**src/rtl/div_unit_pkg.sv**
```systemverilog
// Shared encodings for the RV32M divider.
// Op codes, FSM states and the iteration count.
package div_unit_pkg;

  localparam logic [1:0] DIV_OP_DIV  = 2'b00;
  localparam logic [1:0] DIV_OP_DIVU = 2'b01;
  localparam logic [1:0] DIV_OP_REM  = 2'b10;
  localparam logic [1:0] DIV_OP_REMU = 2'b11;

  localparam int DIV_ITER = 32;

  typedef enum logic [1:0] {
    DIV_ST_IDLE = 2'd0,
    DIV_ST_CALC = 2'd1,
    DIV_ST_DONE = 2'd2
  } div_state_e;

endpackage

```
**src/rtl/div_unit.sv**
```systemverilog
// Radix-2 restoring divider for DIV/DIVU/REM/REMU.
// One op in flight; special cases skip the iteration loop.
module div_unit
  import div_unit_pkg::*;
#(
  parameter int DATA_W = 32,
  parameter int CNT_W  = 6
) (
  input  logic              clk_i,
  input  logic              rst_n_i,
  input  logic              div_start_i,
  input  logic [1:0]        div_op_i,
  input  logic [DATA_W-1:0] dividend_i,
  input  logic [DATA_W-1:0] divisor_i,
  input  logic              flush_i,
  output logic              div_res_ready_o,
  output logic [DATA_W-1:0] div_result_o,
  output logic              div_busy_o
);

  localparam logic [DATA_W-1:0] MIN_NEG = {1'b1, {(DATA_W-1){1'b0}}};
  localparam logic [CNT_W-1:0]  LAST    = CNT_W'(DIV_ITER - 1);

  div_state_e        state_q, state_d;
  logic [CNT_W-1:0]  cnt_q, cnt_d;
  logic [DATA_W-1:0] rem_q, rem_d;
  logic [DATA_W-1:0] quo_q, quo_d;
  logic [DATA_W-1:0] dvs_q, dvs_d;
  logic [DATA_W-1:0] res_q, res_d;
  logic [DATA_W-1:0] result_q, result_d;
  logic              sel_rem_q, sel_rem_d;
  logic              neg_q_q, neg_q_d;
  logic              neg_r_q, neg_r_d;
  logic              ready_q, ready_d;

  logic              is_signed, s1, s2;
  logic [DATA_W-1:0] a_mag, b_mag;
  logic [DATA_W:0]   rem_sh, diff;
  logic              take;
  logic [DATA_W-1:0] rem_n, quo_n, q_fix, r_fix;

  always_comb begin
    is_signed = ~div_op_i[0];
    s1        = is_signed & dividend_i[DATA_W-1];
    s2        = is_signed & divisor_i[DATA_W-1];
    a_mag     = s1 ? -dividend_i : dividend_i;
    b_mag     = s2 ? -divisor_i : divisor_i;

    // Trial subtract one bit wider so the borrow shows the sign.
    rem_sh = {rem_q, quo_q[DATA_W-1]};
    diff   = rem_sh - {1'b0, dvs_q};
    take   = ~diff[DATA_W];
    rem_n  = take ? diff[DATA_W-1:0] : rem_sh[DATA_W-1:0];
    quo_n  = {quo_q[DATA_W-2:0], take};
    q_fix  = neg_q_q ? -quo_n : quo_n;
    r_fix  = neg_r_q ? -rem_n : rem_n;

    state_d   = state_q;
    cnt_d     = cnt_q;
    rem_d     = rem_q;
    quo_d     = quo_q;
    dvs_d     = dvs_q;
    res_d     = res_q;
    result_d  = result_q;
    sel_rem_d = sel_rem_q;
    neg_q_d   = neg_q_q;
    neg_r_d   = neg_r_q;
    ready_d   = 1'b0;

    unique case (state_q)
      DIV_ST_IDLE: begin
        if (div_start_i && !flush_i) begin
          sel_rem_d = div_op_i[1];
          if (divisor_i == '0) begin
            res_d   = div_op_i[1] ? dividend_i : '1;
            state_d = DIV_ST_DONE;
          end else if (is_signed && dividend_i == MIN_NEG
                       && divisor_i == '1) begin
            res_d   = div_op_i[1] ? '0 : MIN_NEG;
            state_d = DIV_ST_DONE;
          end else begin
            quo_d   = a_mag;
            dvs_d   = b_mag;
            rem_d   = '0;
            cnt_d   = '0;
            neg_q_d = s1 ^ s2;
            neg_r_d = s1;
            state_d = DIV_ST_CALC;
          end
        end
      end
      DIV_ST_CALC: begin
        rem_d = rem_n;
        quo_d = quo_n;
        cnt_d = cnt_q + 1'b1;
        if (cnt_q == LAST) begin
          res_d   = sel_rem_q ? r_fix : q_fix;
          state_d = DIV_ST_DONE;
        end
      end
      DIV_ST_DONE: begin
        ready_d  = 1'b1;
        result_d = res_q;
        state_d  = DIV_ST_IDLE;
      end
      default: state_d = DIV_ST_IDLE;
    endcase

    if (flush_i) state_d = DIV_ST_IDLE;
  end

  always_ff @(posedge clk_i) begin
    if (!rst_n_i) begin
      state_q   <= DIV_ST_IDLE;
      cnt_q     <= '0;
      rem_q     <= '0;
      quo_q     <= '0;
      dvs_q     <= '0;
      res_q     <= '0;
      result_q  <= '0;
      sel_rem_q <= 1'b0;
      neg_q_q   <= 1'b0;
      neg_r_q   <= 1'b0;
      ready_q   <= 1'b0;
    end else begin
      state_q   <= state_d;
      cnt_q     <= cnt_d;
      rem_q     <= rem_d;
      quo_q     <= quo_d;
      dvs_q     <= dvs_d;
      res_q     <= res_d;
      result_q  <= result_d;
      sel_rem_q <= sel_rem_d;
      neg_q_q   <= neg_q_d;
      neg_r_q   <= neg_r_d;
      ready_q   <= ready_d;
    end
  end

  assign div_res_ready_o = ready_q;
  assign div_result_o    = result_q;
  assign div_busy_o      = (state_q != DIV_ST_IDLE);

endmodule

```
**config.mk**
```make
export PLATFORM = ihp-sg13g2
export DESIGN_NAME = div_unit
export DESIGN_NICKNAME = d
export VERILOG_FILES = /design/src/rtl/div_unit_pkg.sv /design/src/rtl/div_unit.sv
export SDC_FILE = /design/constraint.sdc
export NUM_CORES = 1
export LEC_CHECK = 0
export ABC_CLOCK_PERIOD_IN_PS = 3650
export BUFFER_PORTS_ARGS = -buffer_cell sg13g2_buf_2
export CORE_ASPECT_RATIO = 1.75
export CORE_MARGIN = 20
export CORE_UTILIZATION = 63
export DETAILED_ROUTE_END_ITERATION = 7
export PLACE_DENSITY = 0.83
export SETUP_SLACK_MARGIN = 0.4
export SLEW_MARGIN = 20
export SYNTH_ARGS = -nofsm -noshare
export SYNTH_HDL_FRONTEND = slang
export SYNTH_SLANG_ARGS = --single-unit
```
**constraint.sdc**
```tcl
create_clock -name clk_i -period 3.65 [get_ports clk_i]
set_input_delay 0.5475 -clock clk_i [delete_from_list [all_inputs] [get_ports clk_i]]
set_output_delay 0.5475 -clock clk_i [all_outputs]
set_load 0.03 [all_outputs]
```
# [Word level (Yosys, flattened, before mapping)]
# Index checks and enable logic that the tools add are counted.
# W data, S select, Z words.
[op_classes] n_reduce_logical=14 n_bitwise=8 mux=31 n_eq_ne=10 addsub=6
[ops] operator="$mux W32" n=18
[ops] operator="$pmux W32 S2" n=3
[ops] operator="$neg A32 Y32" n=4
[ops] operator="$eq A32 B32 Y1 const B" n=2
[ops] operator="$sub A33 B32 Y33" n=1
[ops] operator="$logic_not A32 Y1" n=1
[ops] operator="$mux W6" n=3
[ops] operator="$pmux W6 S2" n=1
[ops] operator="$reduce_and A4 Y1" n=3
[ops] operator="$mux W2" n=4
[ops] operator="$ne A2 B2 Y1 const B" n=4
[ops] operator="$add A6 B1 Y6 const B" n=1
[ops] operator="$eq A6 B5 Y1 const B" n=1
[ops] operator="$not A1 Y1" n=5
[ops] operator="$pmux W2 S2" n=1
[ops] operator="$reduce_and A2 Y1" n=2
[ops] operator="$reduce_bool A2 Y1" n=2
[ops] operator="$logic_and A1 B1 Y1" n=3
[ops] operator="$ne A3 B3 Y1 const B" n=1
[ops] operator="$and A1 B1 Y1" n=2
[ops] operator="$eq A2 B1 Y1 const B" n=1
[ops] operator="$eq A2 B2 Y1 const B" n=1
[ops] operator="$logic_not A2 Y1" n=1
[ops] operator="$reduce_or A2 Y1" n=1
[ops] operator="other kinds (3)" n=3
[word_totals] inputBits=70 wordCells=80 register_bits=172 out_inout_bits=34

# [Depth between registers and ports, before layout]
# Gate-level depths: netlist of the first run.
[depth] ltp_word=7 mapped_depth=27 depth_no_buf=15

# [Worst setup path after synthesis of the first run]
# OpenSTA, ideal clock, no wires.
[synth_path] kind="input -> register" start="input port divisor_i[0]" end="register res_q[22]" t_required_ns=3.529 n_path_buf=7 arrival_time_ns=2.811 setup_time_ns=0.121 path_stages=21 slack_ns=0.718 cell_sequence="buf_4 -> or4_1 -> buf_1 -> nor4_1 -> nand2b_1 -> or4_1 -> buf_2 -> nand2b_2 -> or3_1 -> nor2_1 -> nand3b_1 -> buf_4 -> nor4_2 -> buf_4 -> a21oi_2 -> o21ai_1 -> buf_4 -> buf_8 -> nand2_1 -> a221oi_1 -> nor2_1"
[synth_via] elab_chain_len=4 word_cells_on_any_way=8 classes_between="eq/ne: 2; mux: 3; reduce/logical: 3"
[synth_rtl] element="start, declared" line="div_unit.sv:14" rtl="input logic [DATA_W-1:0] divisor_i,"
[synth_rtl] element="$eq A32 B32 Y1 or $logic_not A32 Y1 (tied branches)" line="div_unit.sv:78, div_unit.sv:74"
[synth_rtl] element="$logic_and A1 B1 Y1 or $mux W32 (tied branches)" line="div_unit.sv:78, div_unit.sv:74"
[synth_rtl] element="$ne A3 B3 Y1 (no source line) or $mux W32 (tied branches)"
[synth_rtl] element="$reduce_and A4 Y1 (no source line) or $pmux W32 S2 (tied branches)"
[synth_rtl] element="end signal, assigned" line="div_unit.sv:131" rtl="res_q <= res_d;"
[synth_rtl] element="end, declared" line="div_unit.sv:29" rtl="logic [DATA_W-1:0] res_q, res_d;"
# Parallel ways exist; a longest one is shown, timed or not. The select of a mux whose other input is x is not followed.
# A chain may end at the register's enable or synchronous reset.

# [Final worst setup path of the first run]
[layout_path] start="register quo_q[31]" end="register res_q[28]"
[layout_via] elab_chain_len=7 word_cells_on_any_way=10 classes_between="add/sub: 3; mux: 6; bitwise: 1"
[layout_rtl] element="start, declared" line="div_unit.sv:27" rtl="logic [DATA_W-1:0] quo_q, quo_d;"
[layout_rtl] element="start signal, assigned" line="div_unit.sv:129" rtl="quo_q <= quo_d;"
[layout_rtl] element="$sub A33 B32 Y33" line="div_unit.sv:51" rtl="diff = rem_sh - {1'b0, dvs_q};"
[layout_rtl] element="$mux W32 or $not A1 Y1 (tied branches)" line="div_unit.sv:53, div_unit.sv:52"
[layout_rtl] element="$neg A32 Y32 (on tied branches)" line="div_unit.sv:56, div_unit.sv:55"
[layout_rtl] element="$mux W32 (on tied branches)" line="div_unit.sv:56, div_unit.sv:55"
[layout_rtl] element="$mux W32 *" line="div_unit.sv:97" rtl="res_d = sel_rem_q ? r_fix : q_fix;"
[layout_rtl] element="$mux W32 *" line="div_unit.sv:96" rtl="if (cnt_q == LAST) begin"
[layout_rtl] element="$pmux W32 S2 *" line="div_unit.sv:70" rtl="unique case (state_q)"
# Mark *: on every way between the ends. The rest lies on a longest branch, timed or not. The select of a mux whose other input is x is not followed.

==> summary.txt, run 1 <==
Final layout
  – Total Nets Final: 2426
  – Multi-input combinational cell area: 15400 um2
  – Storage cell area: around 8400 um2
  – Ratio of cells with drive above 1 in the final layout: 0.0981
  – Area growth syn-to-layout: 11.5%
  – Number of fill cells: ~2100
  – Antenna Cells: 0

Global routing
  – Vias in the first global route: 14000
  – Initial antenna violation count: 0
  – Pin count of the biggest net entering global routing: 17
  – Gr ovfl total: 0
  – First-pass GRT wire length: approximately 96000 um
  – GRT Total Usage: 0.136

Worst hold path
  – Worst hold path type: reg2reg

Worst setup path
  – Crit-path max FO: 8
  – CP startpoint kind: register
  – CP Class: reg2reg
  – CP Data Required Time: 3.90 ns
  – CP Capture Type: register
  – Critical Path Sink: res_q[28]
  – Reg-to-reg startpoint: quo_q[31]
  – Crit path launch: quo_q[31]
  – FF-to-FF End: res_q[28]
  – FF-to-FF path depth: 21
  – R2r setup slk: 0.38 ns
  – Critical Path AT: between 3 and 4 ns

Clock tree
  – TritonCTS clock tree: done
  – Htree depth: 5
  – Cts bufs inserted: 49
  – Clk root buf: buf_8
  – Clock sink total: 172
  – Clock buffer depth: 3
  – Clk pin slew, worst setup/hold paths: 0.03 ns
  – Hold buffers post-CTS: 0
  – Worst-skew pair later-pin latency: 0.38 ns

STA
  – Hold Slack: 0.297 ns
  – Final Max Tran Viols: 0
  – Max-slew headroom: 0.820
  – Final Hold Fails: 0
  – Tmin final: roughly 3.3 ns
  – Fmax: 0.306 GHz
  – RSZ-0062 raised after global routing: false
  – Worst Tran Pin Value: 0.452 ns
  – Period utilisation layout: 0.895
  – Final setup vio count: 0
  – Pins over their fanout limit: 1
  – Setup TNS Final: 0 ns
  – Final setup skew: around 0.0094 ns

Placement
  – Number of port buffers: 103
  – Gpl congestion: 0.637
  – Half-perimeter wire length after placement: 51600 um

Die
  – Core footprint: 41600 um2
  – Die footprint: roughly 61000 um2
  – Chip width: 196 um
  – Die H: 312 um
  – Row count: 71
  – Tap cells: 0
  – # IOs: 104
  – Initial core utilization: 0.641

Synthesis
  – FF+latch count, synth: 172
  – Synthesized instance count: 2076
  – Post-synth top area share: 0.316
  – Synth Area per Inst: 12.8 um2
  – Cell taking the most area after synthesis: dfrbpq_1
  – Netlist cell types: 41
  – Main area contributors after synthesis: dfrbpq_1, a21oi_1, nand2_1
  – Cell area after synthesis: ~27000 um2
  – Ys Warns: 1
  – Register area share after synthesis: 0.316

Flow run
  – Max Cap Viol: 0

Power
  – Pwr/cell area: approximately 190 nW/um2
  – Peak supply drop: 6.08 mV
  – Leakage: 891 nW

Run status
  – Outcome: finished, violations left
  – Violated checks: max-fanout violations

Route
  – Max layer used: Metal5
  – Routed length per instance: approximately 27 um
  – Metal3 wire len: 21800 um
  – Post-route DRC: 0
  – Vias per Instance: 6.53
  – Post-DRT Antenna Nets: 0
  – DR iter-0 viols: 1428
  – Via count: about 15000
  – Pre-antenna DRT Iters: 6
  – Metal2 Wirelength: 31100 um
  – Metal4 WL: 10800 um
  – DRT Wirelength: between 60000 and 70000 um
-- critical path, cell delays in order (launching register included) --
cell and delay (ns):
dfrbpq_1 0.18, nand2b_2 0.15, a221oi_1 0.19, buf_1 0.13
or4_1 0.09, nand3_1 0.10, buf_4 0.11, nand3_1 0.07
buf_1 0.09, nand3_1 0.10, a221oi_1 0.25, buf_8 0.15
buf_4 0.11, nand4_1 0.11, xnor2_1 0.18, nor4_2 0.22
nand4_1 0.18, buf_1 0.16, nor2_2 0.10, mux2_1 0.18
a22oi_1 0.17, a21oi_1 0.11
-- worst min path at each step --
| stage | from | end | slack (ns) | depth (start not counted) |
|---|---|---|---|---|
| CTS | flush_i | state_q[1] | 0.29 | 2 |
| floorplan | res_q[24] | res_q[24] | 0.27 | 2 |
| finish | res_q[8] | div_result_o[8] | 0.30 | 2 |
| detailed placement | res_q[6] | div_result_o[6] | 0.29 | 2 |
| global route | flush_i | state_q[1] | 0.29 | 2 |
| global placement | res_q[11] | div_result_o[11] | 0.29 | 2 |
-- metal layers --
layer	vias up	GRT usage
Metal2	6930	0.367
Metal3	1089	0.162
Metal5	-	0
Metal1	7428	-
Metal4	5	0.0461
-- cell type report --
type | instances | share of cell area
Clock inverter | 12 | 0.00220
Inverter | 61 | 0.0114
Multi-Input combinational cell | 1566 | 0.517
Tie cell | 172 | 0.0420
Clock buffer | 49 | 0.0506
Sequential cell | 172 | 0.284
Timing Repair Buffer | 334 | 0.0927
-- Yosys cell counts --
library cell and count:
nand2_1 279, a21oi_1 229, buf_1 181, o21ai_1 178, dfrbpq_1 172, nor2_1 154
xnor2_1 138, nand2b_1 100, nand3_1 70, inv_1 60, nor3_1 57, nor2b_1 47
buf_2 45, xor2_1 41, buf_4 37, and2_1 35, a221oi_1 34, a22oi_1 27
or2_1 26, nand4_1 24, or4_1 18, nor4_1 17, a21o_1 15, mux2_1 15
nand3b_1 15, buf_8 11, or3_1 10, and4_1 8, and3_1 7, a21oi_2 5
nor4_2 4, nand2_2 3, nand2b_2 3, nor3_2 3, buf_16 2, and2_2 1
and3_2 1, inv_4 1, nor2_2 1, nor2b_2 1, tiehi 1
-- per-stage QoR --
step                setup slack [ns]  power (W)  std cells  area [um2]  utilization
global route                   0.261    0.00594       2366       29700        0.714
CTS                            0.400    0.00569       2328       29300        0.704
detailed placement            0.0118    0.00373       2265       27700        0.665
finish                         0.382    0.00575       2366       29700        0.714
floorplan                      0.718    0.00354       2247       27900            -
global placement               0.251    0.00370       2264       27700        0.665
-- layout by cell type (no fill, tap or decap), types with 7 or more instances in the layout --
cell        n
a21o_1     14
a21oi_1   228
a221oi_1   34
a22oi_1    27
and2_1     34
and3_1      7
and4_1      8
buf_1     202
buf_16     16
buf_2     120
buf_4       9
buf_8      36
dfrbpq_1  160
dfrbpq_2   12
inv_1      72
mux2_1     15
nand2_1   279
nand2b_1   99
nand3_1    70
nand3b_1   15
nand4_1    24
nor2_1    152
nor2b_1    42
nor3_1     53
nor3_2      7
nor4_1     16
o21ai_1   178
or2_1      26
or3_1      10
or4_1      18
tiehi     172
xnor2_1   138
xor2_1     41
-- registers in the layout (all words and copies together) (netlist names) --
signal,count
state_q,2
res_q,32
quo_q,32
sel_rem_q,1
dvs_q,32
neg_q_q,1
div_res_ready_o,1
neg_r_q,1
rem_q,32
cnt_q,6
div_result_o,32
-- repair_timing --
item,CTS,global route
cloned,0,0
setup buffers,2,38
pin swaps,4,27
endpoints found under the setup margin,7,42
resized for setup,2,34
-- where the power goes --
group	switching [W]	internal (W)
clock network	0.000649	0.00131
logic	0.000686	0.000456
registers	0.0000395	0.00261
-- logic make-up (layout without fill, tap and decap cells) --
family                 after synthesis  after routing  share of synthesized area
AO/OA/AOI/OAI                      488            488                      0.178
XOR/XNOR                           179            179                     0.0974
buffers and inverters              337            456                      0.111
flip-flops                         172            172                      0.316
multiplexers                        15             15                     0.0102
other                                1            172                   0.000272
AND/OR/NAND/NOR                    884            884                      0.288
Note: power is estimated with default switching activity, not from simulation.
==> inputs of run 2 (changes only) <==
Settings changed: CORE_UTILIZATION 63 to 64, CTS_BUF_LIST from default to sg13g2_buf_4 sg13g2_buf_8, CTS_CLUSTER_DIAMETER from default to 40, PLACE_DENSITY 0.83 to 0.85.
==> run 2 against run 1 <==
Net effect:
- the flow still finishes with violations (max-fanout violations)
- setup slack improved by 0.032 ns
- die area fell by 1.3%
- sequential share of layout area up 0.22 points
- combinational power is 5% higher
- non-clock buffer count is 3 higher
- core utilization is 0.76 points higher
- worst hold slack gained 0.0012 ns
- count of clock-buffer cells in the layout stayed put
==> summary.txt, run 2 (same netlist as run 1, synthesis figures left out) <==
Clock tree
  – Clk pin slew, worst setup/hold paths: 0.03 ns (about the same)
  – Clock sink total: 172 (unchanged)
  – Clock buffer depth: 3 (unchanged)
  – Htree depth: 5 (unchanged)
  – TritonCTS clock tree: done (unchanged)
  – Hold buffers post-CTS: 0 (unchanged)
  – Worst-skew pair later-pin latency: 0.31 ns (was 0.38 ns)
  – Clk root buf: buf_8 (unchanged)
  – Cts bufs inserted: 49 (unchanged)

Final layout
  – Commonest cells after routing, fill and taps aside: nand2_1, a21oi_1, buf_1 (unchanged)
  – Area growth syn-to-layout: 10.4% (was 11.5%)
  – Total Nets Final: 2429 (was 2426)
  – Ratio of cells with drive above 1 in the final layout: 0.0975 (was 0.0981)
  – Final std cells w/o fill: 2369 (was 2366)
  – Finished Cell Area: 29400 um2 (was 29700 um2)
  – Multi-input combinational cell area: 15300 um2 (was 15400 um2)
  – Storage cell area: 8430 um2 (was 8450 um2)
  – Antenna Cells: 0 (unchanged)
  – Number of fill cells: 2001 (was 2074)
  – Most common cell after layout, fill and taps aside: nand2_1 (unchanged)

Power
  – Peak supply drop: 7.90 mV (was 6.08 mV)
  – Pint: 0.00410 W (was 0.00438 W)
  – Net Sw Power: 0.00133 W (was 0.00137 W)
  – Sw frac: 0.245 (was 0.239)
  – Pwr/cell area: 184 nW/um2 (was 194 nW/um2)
  – Logic pwr share: 0.221 (was 0.199)
  – Leakage: 854 nW (was 891 nW)
  – Reg power frac: 0.488 (was 0.461)
  – Clk pwr share: 0.291 (was 0.341)

Route
  – DR iter-0 viols: 1480 (was 1428)
  – Metal2 Wirelength: 31300 um (was 31100 um)
  – Metal3 wire len: 21900 um (was 21800 um)
  – Metal4 WL: 11200 um (was 10800 um)
  – DRT Wirelength: 64500 um (was 63700 um)
  – Pre-antenna DRT Iters: 5 (was 6)
  – Vias per Instance: 6.61 (was 6.53)
  – Routed length per instance: 27.2 um (was 26.9 um)
  – Post-DRT Antenna Nets: 0 (unchanged)
  – Post-route DRC: 0 (unchanged)
  – Via count: 15700 (was 15500)

Worst setup path
  – Most used cell, CP: buf_2
  – WP buf/inv: 5 (was 6)
  – CP startpoint kind: register (unchanged)
  – Crit-path max FO: 6 (was 8)
  – Max incr delay on CP: 0.23 ns (was 0.25 ns)
  – Crit-path leading delay family: simple AND/OR/NAND/NOR gates (unchanged)
  – Crit-path cells: buf_8, xnor2_1, nand4_1, nor4_2, and4_1, nand3_1, and3_1, a221oi_1, buf_2, buf_8, buf_2, and2_2, a22oi_1, a221oi_1, buf_2, nand4_1, o21ai_1, xnor2_1, nand3_1, a21oi_2 (was nand2b_2, a221oi_1, buf_1, or4_1, nand3_1, buf_4, nand3_1, buf_1, nand3_1, a221oi_1, buf_8, buf_4, nand4_1, xnor2_1, nor4_2, nand4_1, buf_1, nor2_2, mux2_1, a22oi_1, a21oi_1)
  – Slowest cell on the critical path: nor4_2 (was a221oi_1)
  – CP Class: reg2reg (unchanged)
  – CP Capture Type: register (unchanged)
  – Critical Path AT: 3.42 ns (was 3.52 ns)
  – CP Data Required Time: 3.83 ns (was 3.90 ns)

Placement
  – Number of port buffers: 103 (unchanged)
  – Gpl congestion: 0.614 (was 0.637)
  – Placed Instances: 2257 (was 2265)
  – Half-perimeter wire length after placement: 52400 um (was 51600 um)
  – Dpl cell area: 27600 um2 (was 27700 um2)

Global routing
  – First-pass GRT wire length: 96400 um (was 95800 um)
  – Initial antenna violation count: 0 (unchanged)
  – GRT Total Usage: 0.139 (was 0.136)
  – Vias in the first global route: 14000 (about the same)
  – Gr ovfl total: 0 (unchanged)
  – Pin count of the biggest net entering global routing: 17 (unchanged)

STA
  – Max-slew headroom: 0.799 (was 0.820)
  – Final setup vio count: 0 (unchanged)
  – Fmax: 0.309 GHz (was 0.306 GHz)
  – Hold Slack: 0.298 ns (was 0.297 ns)
  – Setup TNS Final: 0 ns (unchanged)
  – Final Max Tran Viols: 0 (unchanged)
  – Pins over their fanout limit: 1 (unchanged)
  – Final setup skew: 0.00934 ns (was 0.00939 ns)
  – RSZ-0062 raised after global routing: true (was false)
  – Tmin final: 3.24 ns (was 3.27 ns)
  – Final Hold Fails: 0 (unchanged)
  – Worst Tran Pin Value: 0.505 ns (was 0.452 ns)
  – Period utilisation layout: 0.887 (was 0.895)

Die
  – Initial core utilization: 0.654 (was 0.641)
  – Die H: 310 um (was 312 um)
  – Chip width: 194 um (was 196 um)
  – Tap cells: 0 (unchanged)
  – Row count: 70 (was 71)
  – Die footprint: 60200 um2 (was 61000 um2)
  – Core footprint: 40800 um2 (was 41600 um2)
  – # IOs: 104 (unchanged)

Run status
  – Outcome: finished, violations left (unchanged)
  – Violated checks: max-fanout violations (unchanged)

Worst hold path
  – Worst hold path type: reg2reg (unchanged)

Flow run
  – Max Cap Viol: 0 (unchanged)
[run 2: changes by cell type in the layout (fill, tap and decap cells not counted), moves of 4 or more]
cell      delta
buf_1       -10
dfrbpq_2    -10
buf_16      -16
dfrbpq_1    +10
buf_8       +20
nor2b_2      -4
nor2b_1      +4
buf_2       +10
[run 2: metal layers]
layer	vias to the layer above	global-route usage	part of all wire
Metal1	7427	-	-
Metal2	7052	0.371	0.48
Metal3	1168	0.165	0.34
Metal4	16	0.0414	0.17
Metal5	-	0	0.00084
[run 2: through the flow]
step                      power [W]   util  setup slack [ns]
final                       0.00543  0.722             0.414
after global routing        0.00561  0.722             0.297
after CTS                   0.00531  0.710             0.410
after detailed placement    0.00372  0.678            0.0934
after global placement      0.00370  0.678             0.215
after floorplan             0.00354      -             0.718
[run 2: worst paths after layout]
kind / startpoint / end / slack (ns) / cells past startpoint
setup reg to reg: dvs_q[18] / res_q[16] / 0.41 / 20
hold / removal: res_q[12] / div_result_o[12] / 0.30 / 2
hold reg to reg: res_q[12] / div_result_o[12] / 0.30 / 2
setup / recovery: dvs_q[18] / res_q[16] / 0.41 / 20
[run 2: what timing repair did]
action / 4_1_cts / 5_1_grt
gates resized for setup: 5 / 32
endpoints found under the hold margin: 0 / 0
setup buffers: 9 / 42
endpoints found under the setup margin: 13 / 113
pin swaps: 6 / 39
[run 2: area by class of cell]
cell class                 count  area share
tie                          172      0.0424
clock buffer                  49      0.0393
inverter                      61      0.0115
clock inverter                12     0.00222
timing repair buffer         337      0.0970
sequential                   172       0.286
multi-input combinational   1566       0.521
[run 2: power groups by stage]
stage	registers (W)	logic, W	clock network (W)
floorplan	0.00264	0.000900	0
global placement	0.00267	0.00103	0
detailed placement	0.00267	0.00105	0
CTS	0.00265	0.00108	0.00158
global route	0.00265	0.00130	0.00166
finish	0.00265	0.00120	0.00158
[run 2: worst register-to-register path, delay by kind of cell (launching register included)]
family | cells | stage delay [ns]
and+or+nand+nor | 8 | 1.41
AOI/OAI and AO/OA | 5 | 0.70
buffers and inverters | 5 | 0.55
xor gates and xnor gates | 2 | 0.23
DFF | 1 | 0.22
